`src/rtl/ufir_cubico_pkg.sv`:
```
// Shared types and helpers for the cubic UFIR sequencer.
package ufir_cubico_pkg;

  typedef enum logic {IDLE, RUN} sched_state_t;

  localparam int DW = 16;

  typedef logic signed [DW-1:0] sample_t;

  function automatic int phase_w(input int n);
    return $clog2(n);
  endfunction

endpackage

```
`src/rtl/ufir_cubico_sched.sv`:
```
// Sequencer for the overclocked cubic UFIR datapath: latches one sample, steps the
// datapath through OVERCLOCK phases, then captures results once the horizon has filled.
module ufir_cubico_sched
  import ufir_cubico_pkg::*;
#(
  parameter int OVERCLOCK = 5,
  parameter int HORIZON   = 16,
  parameter int DW        = 16,
  localparam int PW       = phase_w(OVERCLOCK),
  localparam int CW       = phase_w(HORIZON + 1)
) (
  input  logic                 clk,
  input  logic                 reset,
  input  logic                 clk_enable,
  input  logic                 flush,
  input  logic                 in_valid,
  output logic                 in_ready,
  input  logic signed [DW-1:0] in_data,
  output logic signed [DW-1:0] dp_sample,
  output logic                 dp_start,
  output logic                 dp_en,
  output logic [PW-1:0]        dp_phase,
  input  logic signed [DW-1:0] dp_y1,
  input  logic signed [DW-1:0] dp_y2,
  output logic                 out_valid,
  input  logic                 out_ready,
  output logic signed [DW-1:0] out_y1,
  output logic signed [DW-1:0] out_y2,
  output logic                 warm
);

  localparam logic [PW-1:0] LastPhase = PW'(OVERCLOCK - 1);
  localparam logic [CW-1:0] HorizonCnt = CW'(HORIZON);
  localparam logic [CW-1:0] CaptureCnt = CW'(HORIZON - 1);

  sched_state_t          state_q, state_d;
  logic [PW-1:0]         phase_q, phase_d;
  logic [CW-1:0]         count_q, count_d;
  logic signed [DW-1:0]  sample_q, sample_d;
  logic signed [DW-1:0]  y1_q, y1_d;
  logic signed [DW-1:0]  y2_q, y2_d;
  logic                  valid_q, valid_d;
  logic                  warm_q, warm_d;

  // The output register must be empty (or emptying) before a new sample starts,
  // so a capture can never collide with a pending result.
  assign in_ready  = clk_enable && !flush && (state_q == IDLE) && (!valid_q || out_ready);
  assign dp_en     = clk_enable && (state_q == RUN);
  assign dp_start  = dp_en && (phase_q == '0);
  assign dp_phase  = phase_q;
  assign dp_sample = sample_q;
  assign out_valid = valid_q;
  assign out_y1    = y1_q;
  assign out_y2    = y2_q;
  assign warm      = warm_q;

  always_comb begin
    state_d  = state_q;
    phase_d  = phase_q;
    count_d  = count_q;
    sample_d = sample_q;
    y1_d     = y1_q;
    y2_d     = y2_q;
    valid_d  = valid_q;
    if (clk_enable) begin
      if (flush) begin
        state_d = IDLE;
        phase_d = '0;
        count_d = '0;
        valid_d = 1'b0;
      end else begin
        if (valid_q && out_ready) valid_d = 1'b0;
        case (state_q)
          IDLE: begin
            if (in_valid && in_ready) begin
              sample_d = in_data;
              phase_d  = '0;
              state_d  = RUN;
            end
          end
          RUN: begin
            if (phase_q == LastPhase) begin
              phase_d = '0;
              state_d = IDLE;
              if (count_q >= CaptureCnt) begin
                y1_d    = dp_y1;
                y2_d    = dp_y2;
                valid_d = 1'b1;
              end
              if (count_q != HorizonCnt) count_d = count_q + 1'b1;
            end else begin
              phase_d = phase_q + 1'b1;
            end
          end
          default: state_d = IDLE;
        endcase
      end
    end
    warm_d = (count_d == HorizonCnt);
  end

  always_ff @(posedge clk or posedge reset) begin
    if (reset) begin
      state_q  <= IDLE;
      phase_q  <= '0;
      count_q  <= '0;
      sample_q <= '0;
      y1_q     <= '0;
      y2_q     <= '0;
      valid_q  <= 1'b0;
      warm_q   <= 1'b0;
    end else begin
      state_q  <= state_d;
      phase_q  <= phase_d;
      count_q  <= count_d;
      sample_q <= sample_d;
      y1_q     <= y1_d;
      y2_q     <= y2_d;
      valid_q  <= valid_d;
      warm_q   <= warm_d;
    end
  end

endmodule

```
`config.mk`:
```
export PLATFORM = ihp-sg13g2
export DESIGN_NAME = ufir_cubico_sched
export DESIGN_NICKNAME = d
export VERILOG_FILES = /design/src/rtl/ufir_cubico_pkg.sv /design/src/rtl/ufir_cubico_sched.sv
export SDC_FILE = /design/constraint.sdc
export NUM_CORES = 1
export LEC_CHECK = 0
export BUFFER_PORTS_ARGS = -buffer_cell sg13g2_buf_2
export CAP_MARGIN = 20
export CELL_PAD_IN_SITES_DETAIL_PLACEMENT = 0
export CELL_PAD_IN_SITES_GLOBAL_PLACEMENT = 1
export CORE_MARGIN = 22
export CORE_UTILIZATION = 30
export DETAILED_ROUTE_END_ITERATION = 6
export HOLD_SLACK_MARGIN = 0.08
export PLACE_DENSITY_LB_ADDON = 0.1
export REMOVE_ABC_BUFFERS = 1
export SKIP_LAST_GASP = 1
export SLEW_MARGIN = 20
export SYNTH_ARGS = -nofsm -noshare
export SYNTH_HDL_FRONTEND = slang
export SYNTH_SLANG_ARGS = --single-unit
```
`constraint.sdc`:
```
create_clock -name clk -period 1.4 [get_ports clk]
set_input_delay 0.07 -clock clk [delete_from_list [all_inputs] [get_ports clk]]
set_output_delay 0.07 -clock clk [all_outputs]
set_load 0.01 [all_outputs]
```
`ihp-sg13g2_excerpts/config.mk`:
```
# From ihp-sg13g2/config.mk (excerpt)
# A value set with ?= is a default, which the design's own settings replace.
export DONT_USE_CELLS += \
sg13g2_lgcp_1 \
sg13g2_sighold \
sg13g2_slgcp_1 \
sg13g2_dfrbp_2
export MIN_ROUTING_LAYER    ?= Metal2
export MAX_ROUTING_LAYER    ?= Metal5
```
`ihp-sg13g2_excerpts/tech.lef`:
```
# From ihp-sg13g2/lef/sg13g2_tech.lef (excerpt)
LAYER Metal2
  TYPE ROUTING ;
  DIRECTION VERTICAL ;
  PITCH 0.48 ;
  WIDTH 0.20 ;
END Metal2
LAYER Metal3
  TYPE ROUTING ;
  DIRECTION HORIZONTAL ;
  PITCH 0.42 ;
  WIDTH 0.20 ;
END Metal3
LAYER Metal4
  TYPE ROUTING ;
  DIRECTION VERTICAL ;
  PITCH 0.48 ;
  WIDTH 0.20 ;
END Metal4
LAYER Metal5
  TYPE ROUTING ;
  DIRECTION HORIZONTAL ;
  PITCH 0.42 ;
  WIDTH 0.20 ;
END Metal5
# From ihp-sg13g2/lef/sg13g2_stdcell.lef (excerpt)
SITE CoreSite
  CLASS CORE ;
  SIZE 0.48 BY 3.78 ;
END CoreSite
```
`ihp-sg13g2_excerpts/setRC.tcl`:
```
# From ihp-sg13g2/setRC.tcl (excerpt)
# Resistance in kohm and capacitance in pF, per um of wire. Final timing uses extracted values instead.
set_layer_rc -layer Metal2 -resistance 2.53519E-03 -capacitance 1.69121E-04
set_layer_rc -layer Metal3 -resistance 1.54329E-03 -capacitance 1.82832E-04
set_layer_rc -layer Metal4 -resistance 6.31424E-04 -capacitance 1.66454E-04
set_layer_rc -layer Metal5 -resistance 6.84051E-04 -capacitance 8.57431E-05
set_wire_rc -signal -resistance 2.07259E-03 -capacitance 1.73072E-04
set_wire_rc -clock -resistance 2.48603E-03 -capacitance 1.44812E-04
```
`ihp-sg13g2_excerpts/cells.lib`:
```
/* An excerpt, not the whole library; the values are those that the flow read. Cells: for some kinds
   of gate, the type with the most instances after synthesis of run 1. It also covers part of the
   worst setup path after synthesis of run 1. Some of that path's arcs have their delay table, with
   only the index points near the path's slews and loads. Of an arc's conditions, only those that
   set its delay on the path are kept. Further tables are examples, with their first few index
   points only. Other cells, attributes and tables are omitted. */
/* ihp-sg13g2/lib/sg13g2_stdcell_typ_1p20V_25C.lib */
library (sg13g2_stdcell_typ_1p20V_25C) {
  delay_model : table_lookup;
  capacitive_load_unit (1,pf);
  leakage_power_unit : "1pW";
  time_unit : "1ns";
  voltage_unit : "1V";
  nom_temperature : 25;
  nom_voltage : 1.2;
  operating_conditions (sg13g2_stdcell_typ_1p20V_25C) {
    process : 1;
    temperature : 25;
    voltage : 1.2;
  }
  power_lut_template (POWER_7x7ds1) {
    variable_1 : input_transition_time;
    variable_2 : total_output_net_capacitance;
  }
  lu_table_template (TIMING_DELAY_7x7ds1) {
    variable_1 : input_net_transition;
    variable_2 : total_output_net_capacitance;
  }
  power_lut_template (passive_POWER_7x1ds1) {
    variable_1 : input_transition_time;
  }
  cell (sg13g2_buf_8) {
    area : 23.5872;
    pin (X) {
      direction : "output";
      function : "A";
      timing () {
        related_pin : "A";
        timing_sense : positive_unate;
        timing_type : combinational;
        cell_rise (TIMING_DELAY_7x7ds1) {
          index_1 ("0.174, 0.3294");
          index_2 ("0.001, 0.1872");
          values ( \
            "0.118276, 0.194256", \
            "0.153844, 0.234287" \
          );
        }
      }
    }
    pin (A) {
      direction : "input";
      capacitance : 0.00856578;
    }
  }
  cell (sg13g2_dfrbpq_1) {
    area : 48.9888;
    cell_leakage_power : 510.516;
    pin (Q) {
      direction : "output";
      function : "IQ";
      timing () {
        related_pin : "CLK";
        timing_sense : non_unate;
        timing_type : rising_edge;
        cell_fall (TIMING_DELAY_7x7ds1) {
          index_1 ("0.0186, 0.0966");
          index_2 ("0.0234, 0.039");
          values ( \
            "0.209118, 0.243731", \
            "0.246853, 0.281603" \
          );
        }
      }
    }
    pin (CLK) {
      direction : "input";
      capacitance : 0.00276968;
      internal_power () {
        rise_power (passive_POWER_7x1ds1) {
          index_1 ("0.0186, 0.0966, 0.174");
          values ( \
            "0.0110468, 0.0106605, 0.0106869" \
          );
        }
      }
    }
    pin (D) {
      direction : "input";
      capacitance : 0.00141962;
    }
    pin (RESET_B) {
      direction : "input";
      capacitance : 0.00508666;
    }
    ff (IQ,IQN) {
      clear : "RESET_B'";
      clocked_on : "CLK";
      next_state : "D";
    }
  }
  cell (sg13g2_inv_1) {
    area : 5.4432;
    cell_leakage_power : 63.0032;
    pin (Y) {
      direction : "output";
      function : "!(A)";
    }
    pin (A) {
      direction : "input";
      capacitance : 0.00286745;
    }
  }
  cell (sg13g2_mux2_1) {
    area : 18.144;
    cell_leakage_power : 246.339;
    pin (X) {
      direction : "output";
      function : "(!S*A0)+(S*A1)";
      timing () {
        related_pin : "S";
        timing_sense : negative_unate;
        timing_type : combinational;
        when : "(A0 * !A1)";
        cell_fall (TIMING_DELAY_7x7ds1) {
          index_1 ("0.0186, 0.0966");
          index_2 ("0.001, 0.0234");
          values ( \
            "0.138607, 0.204684", \
            "0.171992, 0.237997" \
          );
        }
      }
      internal_power () {
        related_pin : "S";
        rise_power (POWER_7x7ds1) {
          index_1 ("0.0186, 0.0966");
          index_2 ("0.001, 0.0234, 0.039");
          values ( \
            "0.00907677, 0.00945737, 0.00948487", \
            "0.00898543, 0.00934673, 0.00940513" \
          );
        }
      }
    }
    pin (A0) {
      direction : "input";
      capacitance : 0.00278055;
    }
    pin (A1) {
      direction : "input";
      capacitance : 0.00288461;
    }
    pin (S) {
      direction : "input";
      capacitance : 0.00505031;
    }
  }
  cell (sg13g2_nand2_1) {
    area : 7.2576;
    cell_leakage_power : 81.2456;
    pin (Y) {
      direction : "output";
      function : "!(A*B)";
    }
    pin (A) {
      direction : "input";
      capacitance : 0.00288593;
    }
    pin (B) {
      direction : "input";
      capacitance : 0.00297812;
    }
  }
  cell (sg13g2_nand4_1) {
    area : 10.8864;
    pin (Y) {
      direction : "output";
      function : "!(A*B*C*D)";
      timing () {
        related_pin : "D";
        timing_sense : negative_unate;
        timing_type : combinational;
        cell_fall (TIMING_DELAY_7x7ds1) {
          index_1 ("0.0186, 0.0966");
          index_2 ("0.001, 0.0234");
          values ( \
            "0.0829563, 0.26089", \
            "0.108794, 0.289985" \
          );
        }
      }
    }
    pin (A) {
      direction : "input";
      capacitance : 0.00287103;
    }
    pin (B) {
      direction : "input";
      capacitance : 0.00301034;
    }
    pin (C) {
      direction : "input";
      capacitance : 0.00302907;
    }
    pin (D) {
      direction : "input";
      capacitance : 0.00299934;
    }
  }
  cell (sg13g2_nor2_1) {
    area : 7.2576;
    cell_leakage_power : 82.9235;
    pin (Y) {
      direction : "output";
      function : "!(A+B)";
    }
    pin (A) {
      direction : "input";
      capacitance : 0.00304068;
    }
    pin (B) {
      direction : "input";
      capacitance : 0.00291906;
    }
  }
  cell (sg13g2_nor3_2) {
    area : 16.3296;
    pin (Y) {
      direction : "output";
      function : "!(A+B+C)";
      timing () {
        related_pin : "B";
        timing_sense : negative_unate;
        timing_type : combinational;
        cell_rise (TIMING_DELAY_7x7ds1) {
          index_1 ("0.174, 0.3294");
          index_2 ("0.001, 0.0468");
          values ( \
            "0.103805, 0.324675", \
            "0.121817, 0.374676" \
          );
        }
      }
    }
    pin (A) {
      direction : "input";
      capacitance : 0.00575969;
    }
    pin (B) {
      direction : "input";
      capacitance : 0.0057518;
    }
    pin (C) {
      direction : "input";
      capacitance : 0.00557185;
    }
  }
}
```
* Word-level counts from Yosys, hierarchy flattened
Cells that the tools add are included.
Word-level totals: logic and storage cells 49, input port bits 54, output and inout bits 56, bits in registers 59
Operators by class: add/subtract/negate cells 2, equal/unequal tests 4, $lt $le $gt $ge 1, reductions and logical operators 14, bitwise operators 2, mux-type cells 18
Operators by type and width (count):
- $mux W5 | 5
- $mux W3 | 3
- $mux W1 | 8
- $logic_and A1 B1 Y1 | 7
- $pmux W3 S2 | 1
- $add A5 B1 Y5 const B | 1
- $eq A5 B5 Y1 const B | 1
- $ge A5 B4 Y1 const B | 1
- $ne A5 B5 Y1 const B | 1
- $reduce_and A5 Y1 | 1
- $reduce_and A4 Y1 | 1
- $add A3 B1 Y3 const B | 1
- $eq A3 B3 Y1 const B | 1
- $logic_not A3 Y1 | 1
- $ne A3 B2 Y1 const B | 1
- $logic_not A1 Y1 | 2
- $not A1 Y1 | 2
- $pmux W1 S2 | 1
- $reduce_and A2 Y1 | 1
- $logic_or A1 B1 Y1 | 1

* Longest topological paths before layout
Gate-level depths: netlist of run 1.
word-level depth 8, depth in mapped cells 8, depth with buffers taken out 5

* Least setup slack after synthesis of run 1
No wires, ideal clock.
path kind register to register, from register phase_q[1], in the netlist dp_phase[1], to register y1_q[10], in the netlist out_y1[10], clock period less this slack 1.279 ns, data required time 1.278 ns, path slack 0.121 ns, buffers on the path 1, stages on the path, launching flop included 6, setup time 0.122 ns, data arrival time 1.157 ns, path through dfrbpq_1 -> nor2_2 -> nand4_1 -> nor3_2 -> buf_8 -> mux2_1
Between the ends: longest elaborated chain between the ends 2
Ends and longest elaborated chain:
- start, declared | line ufir_cubico_sched.sv:37 | logic [PW-1:0] phase_q, phase_d;
- start signal, assigned | line ufir_cubico_sched.sv:114 | phase_q <= phase_d;
- $eq A3 B3 Y1 | line ufir_cubico_sched.sv:82 | if (phase_q == LastPhase) begin
- $reduce_and A5 Y1 (no line)
- end signal, assigned | line ufir_cubico_sched.sv:117 | y1_q <= y1_d;
- end, declared | line ufir_cubico_sched.sv:40 | logic signed [DW-1:0] y1_q, y1_d;
Every way passes these cells. A chain may end at the register's enable or synchronous reset.

* Final worst setup path of run 1
from register state_q, to register state_q
Between the ends: longest elaborated chain between the ends 7
Ends and longest elaborated chain:
- start, declared | line ufir_cubico_sched.sv:36 | sched_state_t state_q, state_d;
- start signal, assigned | line ufir_cubico_sched.sv:113 | state_q <= state_d;
- $not A1 Y1
- $logic_and A1 B1 Y1 (2 in series) | line ufir_cubico_sched.sv:47 | assign in_ready = clk_enable && !flush && (state_q == IDLE) && (!valid_q || out_ready);
- $logic_and A1 B1 Y1 | line ufir_cubico_sched.sv:75 | if (in_valid && in_ready) begin
- $mux W1 | line ufir_cubico_sched.sv:75
- $pmux W1 S2 (*) | line ufir_cubico_sched.sv:73 | case (state_q)
- $mux W1 (*) | line ufir_cubico_sched.sv:66 | if (flush) begin
Mark *: on every way between the ends. The rest lies on a longest branch, timed or not.

* Use of the excerpt's cells after synthesis of run 1
Cells by type:
- dfrbpq_1 | count 59, total area 2890.3 um^2
- mux2_1 | count 46, total area 834.6 um^2
- nand2_1 | count 11, total area 79.8 um^2
- nor2_1 | count 11, total area 79.8 um^2
- inv_1 | count 10, total area 54.4 um^2
- buf_8 | count 3, total area 70.8 um^2
- nand4_1 | count 2, total area 21.8 um^2
- nor3_2 | count 1, total area 16.3 um^2
- other types (20) | count 50, total area 542.4 um^2
- total | count 193, total area 4590.4 um^2

* Slew, load and delay along the worst setup path after synthesis of run 1
No wires, ideal clock.
Launch: path kind register to register, launch clock arrival 0.0000 ns
Arc by arc:
- dfrbpq_1 | timing arc CLK->Q, edge in and out rise->fall, slew at the input 0.0000 ns, load capacitance 0.0334 pF, arc delay 0.2223 ns, output arrival 0.2223 ns
- nor2_2 | timing arc B->Y, edge in and out fall->rise, slew at the input 0.1084 ns, load capacitance 0.0118 pF, arc delay 0.0938 ns, output arrival 0.3161 ns
- nand4_1 | timing arc D->Y, edge in and out rise->fall, slew at the input 0.0799 ns, load capacitance 0.0147 pF, arc delay 0.2136 ns, output arrival 0.5297 ns
- nor3_2 | timing arc B->Y, edge in and out fall->rise, slew at the input 0.2003 ns, load capacitance 0.0414 pF, arc delay 0.3064 ns, output arrival 0.8362 ns
- buf_8 | timing arc A->X, edge in and out rise->rise, slew at the input 0.2971 ns, load capacitance 0.0510 pF, arc delay 0.1678 ns, output arrival 1.0040 ns
- mux2_1 | timing arc S->X, edge in and out rise->fall, slew at the input 0.0498 ns, load capacitance 0.0014 pF, arc delay 0.1532 ns, output arrival 1.1572 ns
End of the path: data arrival time 1.1572 ns, data required time 1.2782 ns, path slack 0.1210 ns

==> results of run 1 <==
==> final cells by class <==
type                       instances  area (um2)  area share [%]
clock buffer                      17         392            5.64
clock inverter                     5        27.2           0.392
inverter                          10        54.4           0.784
multi-input combinational        116        1520            21.9
sequential                        59        2890            41.6
timing repair buffer             186        2060            29.7
==> cells by family after synthesis <==
kind of cell           Yosys count
DFF                             59
AOI/OAI and AO/OA               17
buffers and inverters           18
and+or+nand+nor                 50
muxes                           49
==> placed cells by master (no fill, tap or decap), drive strengths merged <==
cell type    instances
nand4                2
buf                150
dfrbpq              59
a221oi               1
a21oi                4
inv                 15
mux2                49
nor3                 5
and2                 3
nand2               11
dlygate4sd3         53
nand3                3
nor4                 7
nor2b                1
nor2                12
o21ai                8
a21o                 2
or2                  1
and4                 2
a22oi                2
nand2b               2
or3                  1
==> how the worst min path moves through the flow <==
stage                         from                 endpoint
final                        reset    out_y2[1]$_DFFE_PP0P_
after floorplan           dp_y1[0]    out_y1[0]$_DFFE_PP0P_
after detailed placement  dp_y2[7]    out_y2[7]$_DFFE_PP0P_
after global placement    dp_y1[6]    out_y1[6]$_DFFE_PP0P_
after global routing         reset    out_y2[8]$_DFFE_PP0P_
after CTS                 in_valid  dp_phase[2]$_DFFE_PP0P_
==> flip-flops by register name, summed over array words and instances, names as in the netlist <==
name,cells
dp_sample,16
out_y1,16
out_y2,16
count_q,5
dp_phase,3
out_valid,1
state_q,1
warm,1
==> worst max-delay path: stages, from the launching register on <==
cell           delay (ps)
dfrbpq_1              210
or2_1                 130
nor2_1                 60
and2_1                100
nand2_1               220
nand2_1                70
dlygate4sd3_1         370
==> repair_timing <==
item | 4_1_cts | 5_1_grt
gates resized for setup | 0 | 1
setup buffers | 0 | 0
hold buffers | 53 | 0
endpoints found under the setup margin | 0 | 8
endpoints found under the hold margin | 53 | 0
==> report_power, final <==
group          internal (mW)  total [mW]  switching, mW
Clock                  0.869        1.36          0.491
Sequential              2.46        2.51         0.0514
Combinational          0.277       0.453          0.176
==> layer usage <==
layer / global-route usage, % / share of wire, %
Metal4: 0 / 0.19
Metal2: 13.0 / 51
Metal5: 0 / 0
Metal3: 9.64 / 48
==> metrics by stage <==
stage               std cells  power [mW]  setup slack [ps]  instance area [um2]  TNS [ps]
floorplan                 185        2.69              -493                 4470    -15400
global placement          318        2.90               143                 5660         0
detailed placement        318        2.90              93.6                 5660         0
CTS                       393        4.37              87.4                 6940         0
global route              393        4.50              16.3                 6950         0
finish                    393        4.33               125                 6950         0
==> impl_metrics.json, run 1 <==
{
  "cp.arrival_ps": 1490,
  "hold-worst-slack_ps": 87.6,
  "worstReg2RegStart": "state_q$_DFFE_PP0P_",
  "drc": 0,
  "hp-class": "input pin to async pin",
  "clockBufferDepth": 2,
  "io_pins": 110,
  "yosysSeqAreaShare_pct": 63.0,
  "overflow": 0,
  "rr_endpoint": "state_q$_DFFE_PP0P_",
  "synth-compound-area-share_pct": 3.71,
  "required_ps": 1610,
  "synthTopCellsByArea": "dfrbpq_1, mux2_1, nand2_1",
  "metal3WireLength_mm": 5.28,
  "netlist_instances": 193,
  "fin_crit_ps": 1270,
  "max_freq_mhz": 784,
  "final_util_pct": 46.5,
  "end_kind": "register",
  "gp_congestion": 0.589,
  "io_buffers": 109,
  "dp_hpwl_mm": 8.46,
  "rsz0062_at_grt": "false",
  "start_kind": "register",
  "startpoint": "state_q$_DFFE_PP0P_",
  "period_share_pct": 91.1,
  "tightest_slew_ps": 257,
  "hold_violations": 0,
  "yosys.area_share.xor_xnor_pct": 0,
  "core_um2": 14900,
  "wl_metal4_um": 21,
  "violations": "max-fanout violations",
  "area_growth_pct": 51.3,
  "drt_pass1_iterations": 4,
  "yosys.area.top_type": "dfrbpq_1",
  "num-nets-final": 444,
  "drv_fanout": 1,
  "syn_area_per_cell_um2": 23.8,
  "crit_fanout": 7,
  "crit_type": "register to register",
  "p_leak_nw": 560,
  "grt_pass1_vias": 2356,
  "dominantRegCellSynth": "dfrbpq_1",
  "ys_ff_latch": 59,
  "fillers": 839,
  "vias": 2060,
  "ant_nets": 0,
  "reg2regPathDepth": 6,
  "slew_viol_final": 0,
  "antenna_found_initial": 0,
  "n_tap_cell": 0,
  "fp.dieH_um": 168,
  "status": "finished, violations left",
  "synth.cell_area_um2": 4590,
  "clock_tree.root_cell": "buf_4",
  "cts_tree": "built",
  "grt_max_degree": 17,
  "ys_types": 28,
  "via_per_inst": 5.24,
  "initial_utilization_pct": 30.8,
  "drive_above_1_share_pct": 36.1,
  "cts_max_level": 4,
  "grt_usage_pct": 5.56,
  "crit_path_end": "state_q$_DFFE_PP0P_",
  "synth.most_common_cell": "dfrbpq_1",
  "diodes": 0,
  "row_count": 32,
  "synthSimpleGateAreaFrac_pct": 9.92,
  "die_w_um": 168,
  "drt_first_iter_violations": 77,
  "synth_top_area_share_pct": 63.0,
  "clock_latency_ps": 330,
  "yosys_warnings": 1,
  "cts_made_buffers": 17,
  "synth_commonest_cells": "dfrbpq_1, mux2_1, nand2_1, nor2_1, inv_1",
  "setup_violations": 0,
  "reg2reg_slack_ps": 130,
  "synth_comb_area_leader": "multiplexers",
  "wl_per_cell_um": 27.8,
  "drt-total-wl_mm": 10.9,
  "clkTransAtPathRegs_ps": 30,
  "peakVddDrop_v": 0.00527,
  "cts_sinks": 59,
  "clock-skew-final_ps": 6.53,
  "powerDensity_nw_per_um2": 623,
  "die_area_um2": 28100,
  "cap_violations": 0,
  "slew_headroom_pct": 89.8,
  "synth_mux_area_share_pct": 19.5,
  "wl_metal2_mm": 5.62,
  "grt_pass1_wl_mm": 16.9
}
Power figures use the tool's default switching activity.
==> run 2, diff against run 1 <==
- REMOVE_ABC_BUFFERS: 1 -> not set
==> run 2 against run 1 <==
Against the previous run:
- the flow still finishes with violations (max-fanout violations)
- register-to-register slack is essentially flat
- die area is the same
- largest power group unchanged
- non-clock buffer count rose by 7
- global-route usage rose by 0.13 points
- clock power hardly changed
- highest routed layer unchanged
- first-iteration DRC count down 32%
==> impl_metrics.json, run 2 (synthesized netlist as in run 1, its figures left out) <==
{
  "status": "finished, violations left",
  "violations": "max-fanout violations",
  "vias": 2107,
  "start_kind": "input pin",
  "die_area_um2": 28100,
  "clockBufferDepth": 2,
  "fin_tns_setup_ps": 0,
  "crit_family": "buffers and inverters",
  "critical-path-slowest-cell": "dlygate4sd3_1",
  "cap_violations": 0,
  "crit_type": "input pin to register",
  "dp.cells": 320,
  "initial_utilization_pct": 30.8,
  "grt_pass1_wl_mm": 17.3,
  "overflow": 0,
  "end_kind": "register",
  "core_um2": 14900,
  "clock_tree.root_cell": "buf_4",
  "wl_metal2_mm": 6.58,
  "fin_area_um2": 7010,
  "fp.dieH_um": 168,
  "grt_max_degree": 17,
  "row_count": 32,
  "slew_viol_final": 0,
  "clkTransAtPathRegs_ps": 30,
  "cts_tree": "built",
  "max_freq_mhz": 722,
  "drive_above_1_share_pct": 35.5,
  "io_buffers": 109,
  "max_stage_delay_ps": 380,
  "via_per_inst": 5.27,
  "final_cells": 400,
  "die_w_um": 168,
  "drc": 0,
  "metal3WireLength_mm": 4.84,
  "n_tap_cell": 0,
  "hold_violations": 0,
  "clock-skew-final_ps": 6.36,
  "place_area_um2": 5660,
  "drv_fanout": 1,
  "num-nets-final": 451,
  "crit_chain": "dlygate4sd3_1 -> buf_2 -> buf_1 -> o21ai_1 -> dlygate4sd3_1 -> a21o_1 -> dlygate4sd3_1",
  "cts_made_buffers": 17,
  "cts_sinks": 59,
  "period_share_pct": 98.9,
  "cts_max_level": 4,
  "setup_violations": 0,
  "grt_usage_pct": 5.69,
  "crit_buf_inv": 5,
  "wl_metal4_um": 35,
  "required_ps": 1610,
  "powerDensity_nw_per_um2": 618,
  "clock_latency_ps": 330,
  "drt_pass1_iterations": 4,
  "gp_congestion": 0.571,
  "slew_headroom_pct": 91.0,
  "grt_pass1_vias": 2345,
  "drt-total-wl_mm": 11.4,
  "hp-class": "input pin to register",
  "area_growth_pct": 52.7,
  "tightest_slew_ps": 227,
  "peakVddDrop_v": 0.00950,
  "p_leak_nw": 550,
  "diodes": 0,
  "dp_hpwl_mm": 8.65,
  "ant_nets": 0,
  "layout_commonest_cell": "buf_2",
  "final_cell_mix": "buf_2, dfrbpq_1, dlygate4sd3_1",
  "antenna_found_initial": 0,
  "wl_per_cell_um": 28.6,
  "cpMostUsedCell": "dlygate4sd3_1",
  "drt_first_iter_violations": 52,
  "io_pins": 110,
  "crit_fanout": 6,
  "cp.arrival_ps": 1590,
  "syn_nets": 247,
  "p_total_mw": 4.33,
  "rsz0062_at_grt": "false",
  "fin_crit_ps": 1380
}
==> run 2: cell count changes in the layout (fill, tap and decap cells not counted), sizes merged <==
cell / previous run / this run
buf: 150 / 154
dlygate4sd3: 53 / 56
==> run 2: final timing paths <==
| path | startpoint | slack [ps] | depth (start not counted) | endpoint |
|---|---|---|---|---|
| setup reg to reg | state_q$_DFFE_PP0P_ | 140 | 6 | dp_sample[14]$_DFFE_PP0P_ |
| hold / removal | flush | 190 | 5 | count_q[0]$_DFF_PP0_ |
| min in group asynchronous | reset | 470 | 3 | dp_sample[9]$_DFFE_PP0P_ |
| setup / recovery | clk_enable | 20 | 7 | out_valid$_DFFE_PP0P_ |
| hold reg to reg | out_y2[7]$_DFFE_PP0P_ | 320 | 1 | out_y2[7]$_DFFE_PP0P_ |
| max in group asynchronous | reset | 500 | 5 | out_y2[6]$_DFFE_PP0P_ |
==> run 2: worst reg2reg max path, stage delays in order (launching register included) <==
cell and delay (ps):
dfrbpq_1 220, or2_1 140, nor2_1 50, and2_1 120, nand2_2 90, mux2_1 130
dlygate4sd3_1 370
==> run 2: cell type report <==
type	instances	area (um2)
Inverter	10	54.4
Clock buffer	17	392
Timing Repair Buffer	193	2120
Multi-Input combinational cell	116	1520
Sequential cell	59	2890
Fill cell	863	7910
Clock inverter	5	27.2
==> run 2: report_power, final <==
part | switching [mW] | internal [mW]
logic | 0.187 | 0.289
clock network | 0.475 | 0.869
registers | 0.0481 | 2.46
==> run 2: repair_timing <==
| item | 4_1_cts | 5_1_grt |
|---|---|---|
| hold endpoints to repair | 55 | 0 |
| gates resized for setup | 0 | 1 |
| hold buffers | 56 | 0 |
| setup buffers | 0 | 2 |
| setup endpoints to repair | 0 | 2 |
==> run 2: stage by stage <==
stage | worst slack (ps) | hold slack (ps) | utilization, %
2_1_floorplan | 87.3 | 199 | -
3_5_place_dp | 149 | 260 | 37.9
3_3_place_gp | 145 | 260 | 37.9
5_1_grt | 3.38 | 191 | 47.0
6_report | 15.6 | 193 | 47.0
4_1_cts | 18.4 | 186 | 46.9
==> run 2: layer usage <==
| metal | part of all wire, % | vias up | global-route usage (%) |
|---|---|---|---|
| Metal5 | 0 | - | 0 |
| Metal4 | 0.31 | 0 | 0 |
| Metal3 | 42 | 8 | 8.86 |
| Metal2 | 57 | 957 | 14.6 |
| Metal1 | - | 1142 | - |
==> run 3, diff against run 2 <==
--- a/config.mk
+++ b/config.mk
@@ -6,5 +6,4 @@
 export NUM_CORES = 1
 export LEC_CHECK = 0
-export BUFFER_PORTS_ARGS = -buffer_cell sg13g2_buf_2
 export CAP_MARGIN = 20
 export CELL_PAD_IN_SITES_DETAIL_PLACEMENT = 0
@@ -13,4 +12,5 @@
 export CORE_UTILIZATION = 30
 export DETAILED_ROUTE_END_ITERATION = 6
+export DONT_BUFFER_PORTS = 1
 export HOLD_SLACK_MARGIN = 0.08
 export PLACE_DENSITY_LB_ADDON = 0.1
==> constraint.sdc (replaced) <==
create_clock -name clk -period 1.4 [get_ports clk]
set_input_delay 0.14 -clock clk [delete_from_list [all_inputs] [get_ports clk]]
set_output_delay 0.14 -clock clk [all_outputs]
set_load 0.01 [all_outputs]
==> run 3 against run 2 <==
Against the previous run:
- the run still ends with max-fanout violations unresolved
- largest power group unchanged
- sequential cell count stayed put
- critical path type is now register to register
- critical endpoint is now out_y2[7]$_DFFE_PP0P_
- final area is 15% lower
- highest routed layer unchanged
- die area stayed put
- global-route usage is 0.28 points lower
==> impl_metrics.json, run 3 (synthesized netlist as in run 1, its figures left out) <==
{
  "drt-total-wl_mm": 10.8,
  "fin_tns_setup_ps": 0,
  "clock_tree.root_cell": "buf_4",
  "combPwrFrac_pct": 6.7,
  "crit_type": "register to register",
  "rr_endpoint": "out_y2[7]$_DFFE_PP0P_",
  "globalRoutemetal3Util_pct": 8.11,
  "cts_max_level": 4,
  "required_ps": 1610,
  "dp.cells": 211,
  "io_pins": 110,
  "drv_fanout": 1,
  "period_share_pct": 89.6,
  "slew_headroom_pct": 90.2,
  "reg2reg_slack_ps": 150,
  "overflow": 0,
  "cts_tree": "built",
  "num-nets-final": 337,
  "seqPwrFrac_pct": 61.0,
  "antenna_found_initial": 0,
  "wl_per_cell_um": 37.8,
  "p_clk_share_pct": 32.3,
  "grt_pass1_vias": 1963,
  "n_tap_cell": 0,
  "grt_pass1_wl_mm": 16.3,
  "min_to": "dp_phase[2]$_DFFE_PP0P_",
  "start_kind": "register",
  "max_stage_delay_ps": 240,
  "row_count": 32,
  "crit_chain": "and4_2 -> nor2_1 -> nor3_2 -> buf_8 -> buf_4 -> buf_1 -> mux2_1",
  "hold_violations": 0,
  "min_path_cells": 4,
  "powerDensity_nw_per_um2": 701,
  "max_freq_mhz": 797,
  "slew_viol_final": 0,
  "worstReg2RegStart": "count_q[0]$_DFF_PP0_",
  "switchingPower_uw": 692,
  "status": "finished, violations left",
  "initial_utilization_pct": 30.8,
  "vias": 1767,
  "drc": 0,
  "layout_commonest_cell": "dfrbpq_1",
  "fp.dieH_um": 168,
  "syn_nets": 247,
  "fin_crit_ps": 1250,
  "hp-class": "input pin to register",
  "diodes": 0,
  "final_cells": 286,
  "violations": "max-fanout violations",
  "clock-skew-final_ps": 3.34,
  "gp_congestion": 0.579,
  "cp.arrival_ps": 1460,
  "peakVddDrop_v": 0.00738,
  "clock_latency_ps": 330,
  "end_kind": "register",
  "crit_fanout": 8,
  "critical-path-slowest-cell": "dfrbpq_1",
  "tightest_slew_ps": 245,
  "die_w_um": 168,
  "hp-start": "in_valid",
  "die_area_um2": 28100,
  "cts_made_buffers": 17,
  "setup_violations": 0,
  "cap_violations": 0,
  "reg2regPathDepth": 7,
  "grt_util_metal2_pct": 14.3,
  "ant_nets": 0,
  "intPower_mw": 3.50,
  "via_per_inst": 6.18,
  "rsz0062_at_grt": "false",
  "clkTransAtPathRegs_ps": 30,
  "dp_hpwl_mm": 8.11,
  "grt_max_degree": 17,
  "cts_sinks": 59,
  "p_leak_nw": 606,
  "p_sw_share_pct": 16.5,
  "metal4_usage_pct": 0,
  "busiest_layer": "Metal2",
  "drt_first_iter_violations": 79,
  "drive_above_1_share_pct": 11.2,
  "postCtsSetupBuffers": 0,
  "area_growth_pct": 30.5,
  "grt_usage_pct": 5.41,
  "final_cell_mix": "dfrbpq_1, dlygate4sd3_1, mux2_1",
  "clockBufferDepth": 2,
  "core_um2": 14900,
  "drt_pass1_iterations": 4,
  "io_buffers": 0
}
==> run 3: cell types whose count changed in the layout (fill, tap and decap cells not counted), moves of 2 or more <==
cell and delta:
dlygate4sd3_1 -3, buf_2 -112, buf_8 +2, buf_1 -2
==> run 3: final cells by class <==
cell class | instances | area, um2
timing repair buffer | 79 | 1100
multi-input combinational | 116 | 1520
fill | 876 | 8930
clock buffer | 17 | 392
clock inverter | 5 | 27.2
inverter | 10 | 54.4
sequential | 59 | 2890
==> run 3: repair_timing <==
action                                  CTS  global route
resized for setup                         0             2
hold endpoints to repair                 58             1
endpoints found under the setup margin    0            10
hold buffers                             52             1
==> run 3: power groups by stage <==
stage	Sequential [mW]	Combinational, mW	Clock [mW]
3_3_place_gp	2.59	0.176	0
5_1_grt	2.57	0.306	1.47
4_1_cts	2.57	0.279	1.39
2_1_floorplan	2.56	0.137	0
3_5_place_dp	2.59	0.179	0
6_report	2.56	0.280	1.36
==> run 3: worst max-delay path by stage <==
stage	from	endpoint	slack (ps)
finish	count_q[0]$_DFF_PP0_	out_y2[7]$_DFFE_PP0P_	150
global placement	count_q[0]$_DFF_PP0_	out_y2[10]$_DFFE_PP0P_	140
CTS	count_q[0]$_DFF_PP0_	out_y2[10]$_DFFE_PP0P_	70
floorplan	reset	count_q[0]$_DFF_PP0_	20
detailed placement	count_q[0]$_DFF_PP0_	out_y2[10]$_DFFE_PP0P_	80
global route	dp_phase[0]$_DFFE_PP0P_	out_y1[1]$_DFFE_PP0P_	40
==> run 3: layer usage <==
metal	routed length, um	part of all wire, %
Metal3	4600	43
Metal5	0	0
Metal2	6150	57
Metal4	48	0.44
==> run 3: stage by stage <==
step                      utilization [%]  hold WS (ps)  worst slack, ps  total power [mW]  cell area, um2
after floorplan                         -           269             17.3              2.69            4590
after global placement               31.5           270              139              2.77            4700
after detailed placement             31.5           271             83.1              2.77            4700
after CTS                            40.0          92.8             73.6              4.23            5970
after global routing                 40.1           105             35.3              4.35            5990
final                                40.1           102              146              4.20            5990
==> run 3: critical path, delay by kind of cell (launching register included) <==
kind                   cells  cell delay, ps
AND/OR/NAND/NOR            3             380
flip-flops                 1             240
buffers and inverters      3             360
multiplexers               1             160
